`src/rtl/conversor_formato_pkg.sv`:
```
// Shared constants for the fixed-point format converter.
//   ANCHO       legacy input sample width
//   RESOLUCION  legacy input fractional bits
//   DOBLEANCHO  legacy output sample width
//   state_e     control states of the converter (IDLE / EMIT)
package conversor_formato_pkg;

  localparam int ANCHO      = 16;
  localparam int RESOLUCION = 8;
  localparam int DOBLEANCHO = 2 * ANCHO;

  typedef enum logic {
    IDLE = 1'b0,
    EMIT = 1'b1
  } state_e;

endpackage

```
`src/rtl/conversor_formato_convertidor_fx.sv`:
```
// convertidor_fx: combinational conversion of one two's-complement sample
// from IN_W/IN_FRAC to OUT_W/OUT_FRAC.
//   sample    input sample
//   round_en  1 = round half up, 0 = truncate toward -inf
//   sat_en    1 = saturate, 0 = wrap when the integer part overflows
//   value     converted sample
//   ovf       integer part did not fit OUT_W
module convertidor_fx #(
  parameter int IN_W     = 16,
  parameter int IN_FRAC  = 8,
  parameter int OUT_W    = 32,
  parameter int OUT_FRAC = 16
) (
  input  logic [IN_W-1:0]  sample,
  input  logic             round_en,
  input  logic             sat_en,
  output logic [OUT_W-1:0] value,
  output logic             ovf
);

  localparam int SH = (OUT_FRAC >= IN_FRAC) ? OUT_FRAC - IN_FRAC : 0;
  localparam int D  = (IN_FRAC > OUT_FRAC) ? IN_FRAC - OUT_FRAC : 0;
  // Wide enough for the rounding carry, the left shift and the range check.
  localparam int WW = IN_W + 1 + SH + OUT_W;
  // Half an output LSB; zero when no bits are dropped, so rounding is a no-op.
  localparam logic signed [WW-1:0] HALF = (WW'(1) << D) >> 1;

  logic signed [WW-1:0] ext;
  logic signed [WW-1:0] aligned;
  logic                 fits;

  always_comb begin
    ext = {{(WW-IN_W){sample[IN_W-1]}}, sample};
    if (round_en) begin
      ext = ext + HALF;
    end
    aligned = (ext >>> D) <<< SH;
    // Fits when every bit from the output sign bit upward agrees.
    fits = (aligned[WW-1:OUT_W-1] == '0) || (aligned[WW-1:OUT_W-1] == '1);
    ovf  = !fits;
    if (fits || !sat_en) begin
      value = aligned[OUT_W-1:0];
    end else if (aligned[WW-1]) begin
      value = {1'b1, {(OUT_W-1){1'b0}}};
    end else begin
      value = {1'b0, {(OUT_W-1){1'b1}}};
    end
  end

endmodule

```
`src/rtl/conversor_formato.sv`:
```
// conversor_formato: accepts a vector of CH samples and emits them one per
// out_ready handshake, each converted by convertidor_fx.
//   clk, reset_n           clock, async active-low reset
//   in_valid/in_ready      vector handshake; in_data channel k at [k*IN_W +: IN_W]
//   round_en, sat_en       conversion mode, captured with the vector
//   out_valid/out_ready    sample handshake
//   out_data, out_ch       converted sample and its channel index
//   out_last, out_ovf      last channel flag, per-sample overflow flag
//   ovf_sticky, clr_ovf    accumulated overflow flag and its clear
module conversor_formato
  import conversor_formato_pkg::*;
#(
  parameter  int CH       = 4,
  parameter  int IN_W     = ANCHO,
  parameter  int IN_FRAC  = RESOLUCION,
  parameter  int OUT_W    = DOBLEANCHO,
  parameter  int OUT_FRAC = 2 * RESOLUCION,
  localparam int CW       = (CH > 1) ? $clog2(CH) : 1
) (
  input  logic               clk,
  input  logic               reset_n,
  input  logic               in_valid,
  output logic               in_ready,
  input  logic [CH*IN_W-1:0] in_data,
  input  logic               round_en,
  input  logic               sat_en,
  output logic               out_valid,
  input  logic               out_ready,
  output logic [OUT_W-1:0]   out_data,
  output logic [CW-1:0]      out_ch,
  output logic               out_last,
  output logic               out_ovf,
  output logic               ovf_sticky,
  input  logic               clr_ovf
);

  state_e              state_q, state_d;
  logic [CW-1:0]       idx_q, idx_d;
  logic [CH*IN_W-1:0]  buf_q, buf_d;
  logic                round_q, round_d;
  logic                sat_q, sat_d;
  logic                sticky_q, sticky_d;

  logic                emit;
  logic                last;
  logic                accept;
  logic [IN_W-1:0]     sample;
  logic [OUT_W-1:0]    conv_value;
  logic                conv_ovf;

  assign emit   = (state_q == EMIT);
  assign last   = emit && (idx_q == CW'(CH - 1));
  assign accept = in_valid && in_ready;

  always_comb begin
    sample = '0;
    for (int unsigned k = 0; k < CH; k++) begin
      if (idx_q == CW'(k)) begin
        sample = buf_q[k*IN_W +: IN_W];
      end
    end
  end

  convertidor_fx #(
    .IN_W    (IN_W),
    .IN_FRAC (IN_FRAC),
    .OUT_W   (OUT_W),
    .OUT_FRAC(OUT_FRAC)
  ) u_conv (
    .sample  (sample),
    .round_en(round_q),
    .sat_en  (sat_q),
    .value   (conv_value),
    .ovf     (conv_ovf)
  );

  assign in_ready   = !emit || (last && out_ready);
  assign out_valid  = emit;
  assign out_ch     = emit ? idx_q : '0;
  assign out_last   = last;
  assign out_data   = emit ? conv_value : '0;
  assign out_ovf    = emit && conv_ovf;
  assign ovf_sticky = sticky_q;

  always_comb begin
    state_d  = state_q;
    idx_d    = idx_q;
    buf_d    = buf_q;
    round_d  = round_q;
    sat_d    = sat_q;
    sticky_d = sticky_q;

    if (emit && out_ready) begin
      if (last) begin
        state_d = IDLE;
      end else begin
        idx_d = idx_q + 1'b1;
      end
    end
    // An accept on the last handshake overrides the return to IDLE.
    if (accept) begin
      state_d = EMIT;
      idx_d   = '0;
      buf_d   = in_data;
      round_d = round_en;
      sat_d   = sat_en;
    end

    // Set takes priority over clear.
    if (clr_ovf) begin
      sticky_d = 1'b0;
    end
    if (out_valid && out_ready && out_ovf) begin
      sticky_d = 1'b1;
    end
  end

  always_ff @(posedge clk or negedge reset_n) begin
    if (!reset_n) begin
      state_q  <= IDLE;
      idx_q    <= '0;
      buf_q    <= '0;
      round_q  <= 1'b0;
      sat_q    <= 1'b0;
      sticky_q <= 1'b0;
    end else begin
      state_q  <= state_d;
      idx_q    <= idx_d;
      buf_q    <= buf_d;
      round_q  <= round_d;
      sat_q    <= sat_d;
      sticky_q <= sticky_d;
    end
  end

endmodule

```
`config.mk`:
```
export PLATFORM = ihp-sg13g2
export DESIGN_NAME = conversor_formato
export DESIGN_NICKNAME = d
export VERILOG_FILES = /design/src/rtl/conversor_formato_pkg.sv /design/src/rtl/conversor_formato_convertidor_fx.sv /design/src/rtl/conversor_formato.sv
export SDC_FILE = /design/constraint.sdc
export NUM_CORES = 1
export LEC_CHECK = 0
export BUFFER_PORTS_ARGS = -buffer_cell sg13g2_buf_2
export CAP_MARGIN = 20
export CELL_PAD_IN_SITES_DETAIL_PLACEMENT = 1
export CELL_PAD_IN_SITES_GLOBAL_PLACEMENT = 2
export CORE_UTILIZATION = 33
export DETAILED_ROUTE_END_ITERATION = 10
export PLACE_DENSITY_LB_ADDON = 0.1
export SYNTH_ARGS = -nofsm -noshare
export SYNTH_HDL_FRONTEND = slang
export SYNTH_HIERARCHICAL = 1
export SYNTH_SLANG_ARGS = --single-unit
export TNS_END_PERCENT = 100
```
`constraint.sdc`:
```
create_clock -name clk -period 0.81 [get_ports clk]
set_input_delay 0.0405 -clock clk [delete_from_list [all_inputs] [get_ports clk]]
set_output_delay 0.0405 -clock clk [all_outputs]
set_load 0.01 [all_outputs]
```
==> results of run 1 <==
how the worst max path moves through the flow:
stage,startpoint,end,slack (ns),cells after the start
CTS,idx_q[0],out_data[28],-0.37,5
global route,idx_q[0],out_data[23],-0.44,5
floorplan,idx_q[1],buf_q[52],-0.05,5
finish,idx_q[0],out_data[27],-0.37,5
global placement,idx_q[1],out_data[25],-0.11,6
detailed placement,idx_q[1],out_data[29],-0.16,6
flip-flops by register name (all words and copies together) (netlist names):
signal and flops:
buf_q 64, ovf_sticky 1, idx_q 2, out_valid 1
repair_timing:
item,4_1_cts,5_1_grt
endpoints found under the hold margin,67,0
pin swaps,14,4
hold buffers,66,0
setup buffers,9,8
gates resized for setup,42,7
setup endpoints to repair,95,94
worst max-delay path: cells and delay by family (launching register included):
kind | cells | cell delay, ns
buf+inv | 3 | 0.27
simple gates | 1 | 0.08
flops | 1 | 0.20
mux | 1 | 0.26
routing by layer:
layer / vias to the layer above / track usage / routed length (µm)
Metal2: 1053 / 0.1608 / 7484
Metal4: 0 / 0 / 4
Metal3: 2 / 0.1025 / 5809
Metal5: - / 0 / 0
Metal1: 1327 / - / -
cells in the final DEF, fill, tap and decap left out, drive strengths merged:
master,n
mux2,64
nand2,3
dfrbpq,68
tielo,9
inv,15
a21oi,2
o21ai,1
a22oi,1
dlygate4sd3,66
a21o,1
nor2b,2
buf,179
mux4,16
and2,36
nand2b,1
xor2,1
nand3,2
metrics by stage:
stage               worst slack [ns]  total power, µW  hold slack (ns)  instance area [µm²]
floorplan                   -0.05118            11350           0.1375                 6093
global placement             -0.1106            13150           0.2306                 7183
detailed placement           -0.1577            13180           0.2314                 7183
CTS                          -0.3666            16770          0.03901                 9282
global route                 -0.4446            17730          0.02688                 9399
finish                       -0.3674            16830          0.03715                 9399
final cells by class:
cell class	instances	area (µm²)
tie	9	65.32
fill	1058	8446
multi-input combinational	130	2239
sequential	68	3337
timing repair buffer	228	3284
clock inverter	12	65.32
inverter	3	16.33
clock buffer	17	391.9
power breakdown:
group	switching [µW]	internal, µW	total (µW)
Clock	985	1530	2520
Sequential	557	6820	7380
Combinational	2280	4660	6940
==> results.json, run 1 <==
{
  "status": "finished, violations left",
  "violations": "fanout limit, setup timing",
  "slowest_delay_ns": 0.26,
  "post-route-drc-count": 0,
  "vdd.ir_drop.worst_mv": 17.36,
  "syn-instance-count": 250,
  "die-area_um2": 28950,
  "setup_ws_ns": -0.3674,
  "fin_worst_skew_ns": 0.006367,
  "antenna_left": 0,
  "cts_buffers": 17,
  "first_pass_iters": 4,
  "drv_cap": 0,
  "grt_pass1_wl_um": 20300,
  "port_buffers": 98,
  "cp_max_fo": 8,
  "reg2reg_depth": 6,
  "hold_class": "in2async",
  "rsz0062_at_grt": "yes",
  "endpoint_kind": "primary output",
  "vias_per_cell": 5.101,
  "core_um2": 17840,
  "insertion_delay_ns": 0.33,
  "p_leak_uw": 0.5973,
  "grt_usage": 0.06434,
  "nWellTaps": 0,
  "start_kind": "register",
  "die-width_um": 170.1,
  "slowest_stage": "mux4_1",
  "antenna_found_initial": 0,
  "synthesis.area_um2": 6027,
  "antenna_cells": 0,
  "path_class": "reg2out",
  "clockBufferDepth": 2,
  "crit_top_cell": "buf_8",
  "vias": 2382,
  "power.density_nw_per_um2": 1791,
  "fin_crit_sh": 1.454,
  "setup_viol": 94,
  "fin_cells": 467,
  "cp.arrival_ns": 1.14,
  "cts_tree": "done",
  "drt-wirelength-per-cell_um": 28.48,
  "r2r_start": "idx_q[0]",
  "die_h_um": 170.1,
  "grt.overflow.total": 0,
  "tightest_slew_ns": 0.2221,
  "fin_nets": 528,
  "layout-drive-gt1-share": 0.3405,
  "htree_levels": 4,
  "grt_pass1_vias": 2821,
  "fin_util": 0.5267,
  "rrSetupSlack_ns": -0.20,
  "first_iter_violations": 50,
  "std_cell_rows": 35,
  "routed_wl_um": 13300,
  "dp_cells": 356,
  "clk_pin_slew_worst_paths_ns": 0.03,
  "finalSetupTns_ns": -20.36,
  "clock-sinks": 68,
  "min_period_ns": 1.177,
  "max_freq_ghz": 0.8493,
  "max_slew_margin": 0.9114,
  "yosysWarnings": 4,
  "syn_to_final_growth_pct": 55.93,
  "place.gp.congestion": 0.5185,
  "syn_avg_cell_area_um2": 24.11,
  "hold_viol": 0,
  "timing.rr.end": "buf_q[15]",
  "cp.required_ns": 0.77,
  "critical_path.cell_chain": "buf_8, mux4_1, buf_8, and2_1, buf_2",
  "dp_hpwl_um": 9738,
  "drv_fanout": 1,
  "drv_slew": 0,
  "root_buffer": "buf_4",
  "start_util": 0.3378,
  "io_pins": 110,
  "grt_max_degree": 17
}
Power figures use the tool's default switching activity.
==> run 2, diff against run 1 <==
--- a/config.mk
+++ b/config.mk
@@ -11,6 +11,7 @@
 export CELL_PAD_IN_SITES_GLOBAL_PLACEMENT = 2
 export CORE_UTILIZATION = 33
 export DETAILED_ROUTE_END_ITERATION = 10
+export HOLD_SLACK_MARGIN = 0.05
 export PLACE_DENSITY_LB_ADDON = 0.1
 export SYNTH_ARGS = -nofsm -noshare
 export SYNTH_HDL_FRONTEND = slang
==> run 2 against run 1 <==
  * The flow still finishes with violations (fanout limit, setup timing)
  * Sequential power barely moved
  * Hold slack improved by 0.0087 ns
  * Cell area rose by 0.17%
  * Wire length barely moved
  * Clock-buffer cell count did not move
  * Final cell count rose by 0.21%
  * Die area did not move
  * First-iteration DRC count rose by 2.0%
  * Largest cell class unchanged
  * Highest routed layer unchanged
==> results.json, run 2 (synthesis gave the netlist of run 1 again) <==
{
  "grt.overflow.total": 0,
  "min_period_ns": 1.177,
  "fin_crit_sh": 1.454,
  "clk_pin_slew_worst_paths_ns": 0.03,
  "critPathBufInv": 3,
  "dp_hpwl_um": 9738,
  "largest_reg_flops": 64,
  "p_leak_uw": 0.5965,
  "grtUsagemetal2": 0.1608,
  "post-route-drc-count": 0,
  "routed_wl_um": 13310,
  "antenna_found_initial": 0,
  "place.gp.congestion": 0.5185,
  "slowest_stage": "mux4_1",
  "vdd.ir_drop.worst_mv": 17.36,
  "die-area_um2": 28950,
  "grt_util_metal4": 0,
  "crit_top_cell": "buf_8",
  "finalSetupTns_ns": -20.41,
  "max_slew_margin": 0.9114,
  "grt_pass1_vias": 2826,
  "slowest_delay_ns": 0.26,
  "p_int_uw": 13020,
  "p_switching_uw": 3822,
  "fin_nets": 529,
  "cp.required_ns": 0.77,
  "rsz0062_at_grt": "yes",
  "pwr-share-seq": 0.438,
  "clock-sinks": 68,
  "std_cell_rows": 35,
  "drv_fanout": 1,
  "cts_tree": "done",
  "root_buffer": "buf_4",
  "first_iter_violations": 51,
  "grt_util_metal3": 0.1027,
  "drv_slew": 0,
  "first_pass_iters": 4,
  "setup_viol": 94,
  "critical_path.cell_chain": "buf_8, mux4_1, buf_8, and2_1, buf_2",
  "port_buffers": 98,
  "top_register": "buf_q",
  "vias": 2389,
  "syn_to_final_growth_pct": 56.20,
  "path_class": "reg2out",
  "crit_family": "buffers and inverters",
  "clockBufferDepth": 2,
  "endpoint_kind": "primary output",
  "power.density_nw_per_um2": 1788,
  "vias_per_cell": 5.105,
  "layout_commonest_cell": "buf_2",
  "nWellTaps": 0,
  "max_freq_ghz": 0.8493,
  "drv_cap": 0,
  "reg_top3": "buf_q: 64 flops, idx_q: 2 flops",
  "cp_max_fo": 8,
  "drt-wirelength-per-cell_um": 28.44,
  "fin_worst_skew_ns": 0.006151,
  "swShare": 0.2270,
  "core_um2": 17840,
  "grt_pass1_wl_um": 20330,
  "status": "finished, violations left",
  "violations": "fanout limit, setup timing",
  "layout_common_cells": "102 x buf_2, 67 x dlygate4sd3_1, 65 x dfrbpq_1, 64 x mux2_1, 37 x buf_8",
  "htree_levels": 4,
  "design_area_um2": 9415,
  "cts_buffers": 17,
  "hold_viol": 0,
  "grt_usage": 0.06437,
  "layout-drive-gt1-share": 0.3397,
  "setup_ws_ns": -0.3675,
  "grt_max_degree": 17,
  "tightest_slew_ns": 0.2221,
  "start_kind": "register",
  "whs_ns": 0.04584,
  "place_area_um2": 7183,
  "die-width_um": 170.1,
  "combinationalPowerShare": 0.412,
  "start_util": 0.3378,
  "insertion_delay_ns": 0.33,
  "pwr-share-clk": 0.149,
  "hold_class": "in2reg",
  "grt-busiest-layer": "Metal2",
  "antenna_cells": 0,
  "io_pins": 110,
  "die_h_um": 170.1,
  "cp.arrival_ns": 1.14,
  "antenna_left": 0
}
run 2: changes by cell type in the layout (fill, tap and decap cells not counted):
cell           previous run  this run
dlygate4sd3_1            66        67
run 2: final cells by class:
class | count | area (µm²)
fillers | 1057 | 8430
flip-flops and latches | 68 | 3337
repair buffers | 229 | 3300
multi-input cells | 130 | 2239
clock buffers | 17 | 391.9
clock inverters | 12 | 65.32
tie cells | 9 | 65.32
inverters | 3 | 16.33
run 2: tightest hold or removal path, stage by stage:
cell,delay (ns)
buf_2,0.07
buf_1,0.11
nand3_1,0.06
o21ai_1,0.06
run 2: what timing repair did:
item	CTS	global route
hold buffers	67	0
resized for setup	42	7
endpoints found under the setup margin	95	94
pin swaps	14	4
hold endpoints to repair	72	0
setup buffers	9	8
run 2: power groups by stage:
stage               clock network (µW)  registers, µW  logic, µW
finish                            2520           7380       6950
detailed placement                   0           7420       5750
CTS                               2560           7410       6810
global route                      2730           7530       7470
global placement                     0           7410       5740
floorplan                            0           7200       4150
run 2: final timing paths:
kind | startpoint | endpoint | slack, ns | depth (start not counted)
setup / recovery | idx_q[0] | out_data[27] | -0.37 | 5
hold / removal | out_ready | idx_q[1] | 0.05 | 4
setup reg to reg | idx_q[0] | buf_q[15] | -0.20 | 6
hold reg to reg | buf_q[7] | buf_q[7] | 0.32 | 1
max in group asynchronous | reset_n | buf_q[47] | 0.20 | 4
min in group asynchronous | reset_n | buf_q[6] | 0.40 | 3
run 2: per-layer routing:
layer   share of wire  wire (µm)
Metal5              0          0
Metal2           0.56       7490
Metal4        0.00038          5
Metal3           0.44       5815
run 2: metrics by stage:
stage | setup slack (ns) | cells | utilization | total power (µW)
2_1_floorplan | -0.05118 | 258 | - | 11350
3_3_place_gp | -0.1106 | 356 | 0.4025 | 13150
3_5_place_dp | -0.1577 | 356 | 0.4025 | 13180
4_1_cts | -0.3666 | 461 | 0.5211 | 16780
5_1_grt | -0.4446 | 468 | 0.5276 | 17740
6_report | -0.3675 | 468 | 0.5276 | 16840
==> run 3, diff against run 2 <==
--- a/config.mk
+++ b/config.mk
@@ -9,7 +9,7 @@
 export CAP_MARGIN = 20
 export CELL_PAD_IN_SITES_DETAIL_PLACEMENT = 1
 export CELL_PAD_IN_SITES_GLOBAL_PLACEMENT = 2
-export CORE_UTILIZATION = 33
+export CORE_UTILIZATION = 30
 export DETAILED_ROUTE_END_ITERATION = 10
 export HOLD_SLACK_MARGIN = 0.05
 export PLACE_DENSITY_LB_ADDON = 0.1
==> run 3 against run 2 <==
  * The run still ends with fanout limit, setup timing unresolved
  * Power grew 11%
  * Sequential share of layout area fell by 1.9 points
  * Final cell count up 0.85%
  * Cell area grew 5.6%
  * Non-clock buffer count up 4
  * Die area increased by 7.9%
  * Clock-buffer cell count unchanged
  * Combinational power increased by 2%
  * Via count is 0.67% higher
  * Sequential cell count unchanged
  * Clock skew hardly changed
  * Clock power increased by 67%
  * Critical path type unchanged
  * Largest power group unchanged
  * Highest routed layer unchanged
==> results.json, run 3 (synthesis gave the netlist of run 1 again) <==
{
  "wl_metal2_um": 7699,
  "clockBufferDepth": 2,
  "fin_nets": 533,
  "reg_top3": "buf_q: 64 flops, idx_q: 2 flops",
  "antenna_cells": 0,
  "dp_hpwl_um": 10150,
  "antenna_left": 0,
  "drv_slew": 0,
  "grt_max_degree": 17,
  "cp.arrival_ns": 1.10,
  "endpoint_kind": "primary output",
  "core_um2": 19740,
  "fin_crit_sh": 1.410,
  "design_area_um2": 9943,
  "swShare": 0.2174,
  "fin_util": 0.5038,
  "routed_wl_um": 13640,
  "die-area_um2": 31240,
  "place.gp.congestion": 0.5108,
  "layout_commonest_cell": "buf_2",
  "layout-drive-gt1-share": 0.3644,
  "combinationalPowerShare": 0.378,
  "place_area_um2": 7209,
  "p_leak_uw": 0.6935,
  "drt-wirelength-per-cell_um": 28.90,
  "hold_class": "in2reg",
  "htree_levels": 4,
  "largest_reg_flops": 64,
  "grt.overflow.total": 0,
  "io_pins": 110,
  "wl_metal3_um": 5940,
  "start_util": 0.3054,
  "clk_pin_slew_worst_paths_ns": 0.03,
  "rrSetupSlack_ns": -0.24,
  "grt_pass1_wl_um": 21150,
  "first_pass_iters": 3,
  "p_switching_uw": 4053,
  "setup_viol": 94,
  "power.density_nw_per_um2": 1875,
  "clock-sinks": 68,
  "fin_worst_skew_ns": 0.005684,
  "hold_viol": 0,
  "std_cell_rows": 37,
  "pwr-share-seq": 0.395,
  "start_kind": "register",
  "rsz0062_at_grt": "yes",
  "root_buffer": "buf_8",
  "die-width_um": 176.7,
  "insertion_delay_ns": 0.29,
  "max_freq_ghz": 0.8753,
  "p_int_uw": 14590,
  "cts_buffers": 17,
  "setup_ws_ns": -0.3324,
  "top_register": "buf_q",
  "status": "finished, violations left",
  "drv_fanout": 1,
  "post-route-drc-count": 0,
  "min_period_ns": 1.142,
  "pwr-share-clk": 0.226,
  "cp_max_fo": 5,
  "port_buffers": 98,
  "fillers": 1188,
  "grt_usage": 0.06124,
  "vias": 2405,
  "cts_tree": "done",
  "syn_to_final_growth_pct": 64.96,
  "layout_common_cells": "108 x buf_2, 67 x dlygate4sd3_1, 65 x dfrbpq_1, 64 x mux2_1, 35 x and2_1",
  "grt_pass1_vias": 2954,
  "nWellTaps": 0,
  "max_slew_margin": 0.9327,
  "tightest_slew_ns": 0.1687,
  "die_h_um": 176.7,
  "finalSetupTns_ns": -21.70,
  "cp.required_ns": 0.77,
  "antenna_found_initial": 0,
  "drv_cap": 0,
  "violations": "fanout limit, setup timing",
  "path_class": "reg2out",
  "first_iter_violations": 59,
  "dr_wl_metal4_um": 1,
  "vias_per_cell": 5.095,
  "vdd.ir_drop.worst_mv": 16.66
}
==> run 3: cell types whose count changed in the layout (fill, tap and decap cells not counted), sizes merged <==
cell and change:
buf +4
==> run 3: per-layer routing <==
| layer | vias to the layer above | track usage | part of all wire |
|---|---|---|---|
| Metal1 | 1343 | - | - |
| Metal2 | 1060 | 0.1523 | 0.56 |
| Metal3 | 2 | 0.09834 | 0.44 |
| Metal4 | 0 | 0 | 0.000073 |
| Metal5 | - | 0 | 0 |
==> run 3: path summary, 6_finish.rpt <==
path / startpoint / to / cells after the start
max: idx_q[0] / out_data[11] / 6
min: out_ready / idx_q[1] / 4
max reg2reg: idx_q[0] / buf_q[26] / 7
min reg2reg: buf_q[42] / buf_q[42] / 1
max in group asynchronous: reset_n / buf_q[28] / 4
min in group asynchronous: reset_n / buf_q[22] / 2
==> run 3: cell type report <==
cell class | count | area [µm²] | area share
tie cells | 9 | 65.32 | 0.006569
repair buffers | 233 | 3466 | 0.3485
flip-flops and latches | 68 | 3337 | 0.3356
clock buffers | 17 | 749.3 | 0.07536
multi-input cells | 130 | 2244 | 0.2257
inverters | 3 | 16.33 | 0.001642
clock inverters | 12 | 65.32 | 0.006569
==> run 3: timing repair <==
item                                    4_1_cts  5_1_grt
setup buffers                                16        8
gates resized for setup                      50       14
pin swaps                                     9        9
hold endpoints to repair                     72        0
hold buffers                                 67        0
endpoints found under the setup margin       96       95
==> run 3: stage by stage <==
stage | worst slack (ns) | power (µW) | cells | hold WS [ns]
after floorplan | -0.05118 | 11350 | 258 | 0.1375
after global placement | -0.1439 | 13150 | 360 | 0.2301
after detailed placement | -0.1756 | 13200 | 360 | 0.2308
after CTS | -0.3368 | 18520 | 467 | 0.06388
after global routing | -0.4139 | 19640 | 472 | 0.08598
final | -0.3324 | 18650 | 472 | 0.06417
==> run 3: worst max-delay path, cell delays in order, from the launching register on <==
cell and delay, ns:
dfrbpq_2 0.19, buf_8 0.08, buf_8 0.07, buf_16 0.07, mux4_1 0.21, and2_1 0.09, buf_2 0.09
==> run 3: power by group through the flow <==
stage	Sequential (µW)	Combinational, µW	Clock [µW]
after floorplan	7200	4150	0
after global placement	7400	5750	0
after detailed placement	7410	5790	0
after CTS	7400	6820	4300
after global routing	7540	7650	4460
final	7380	7060	4220
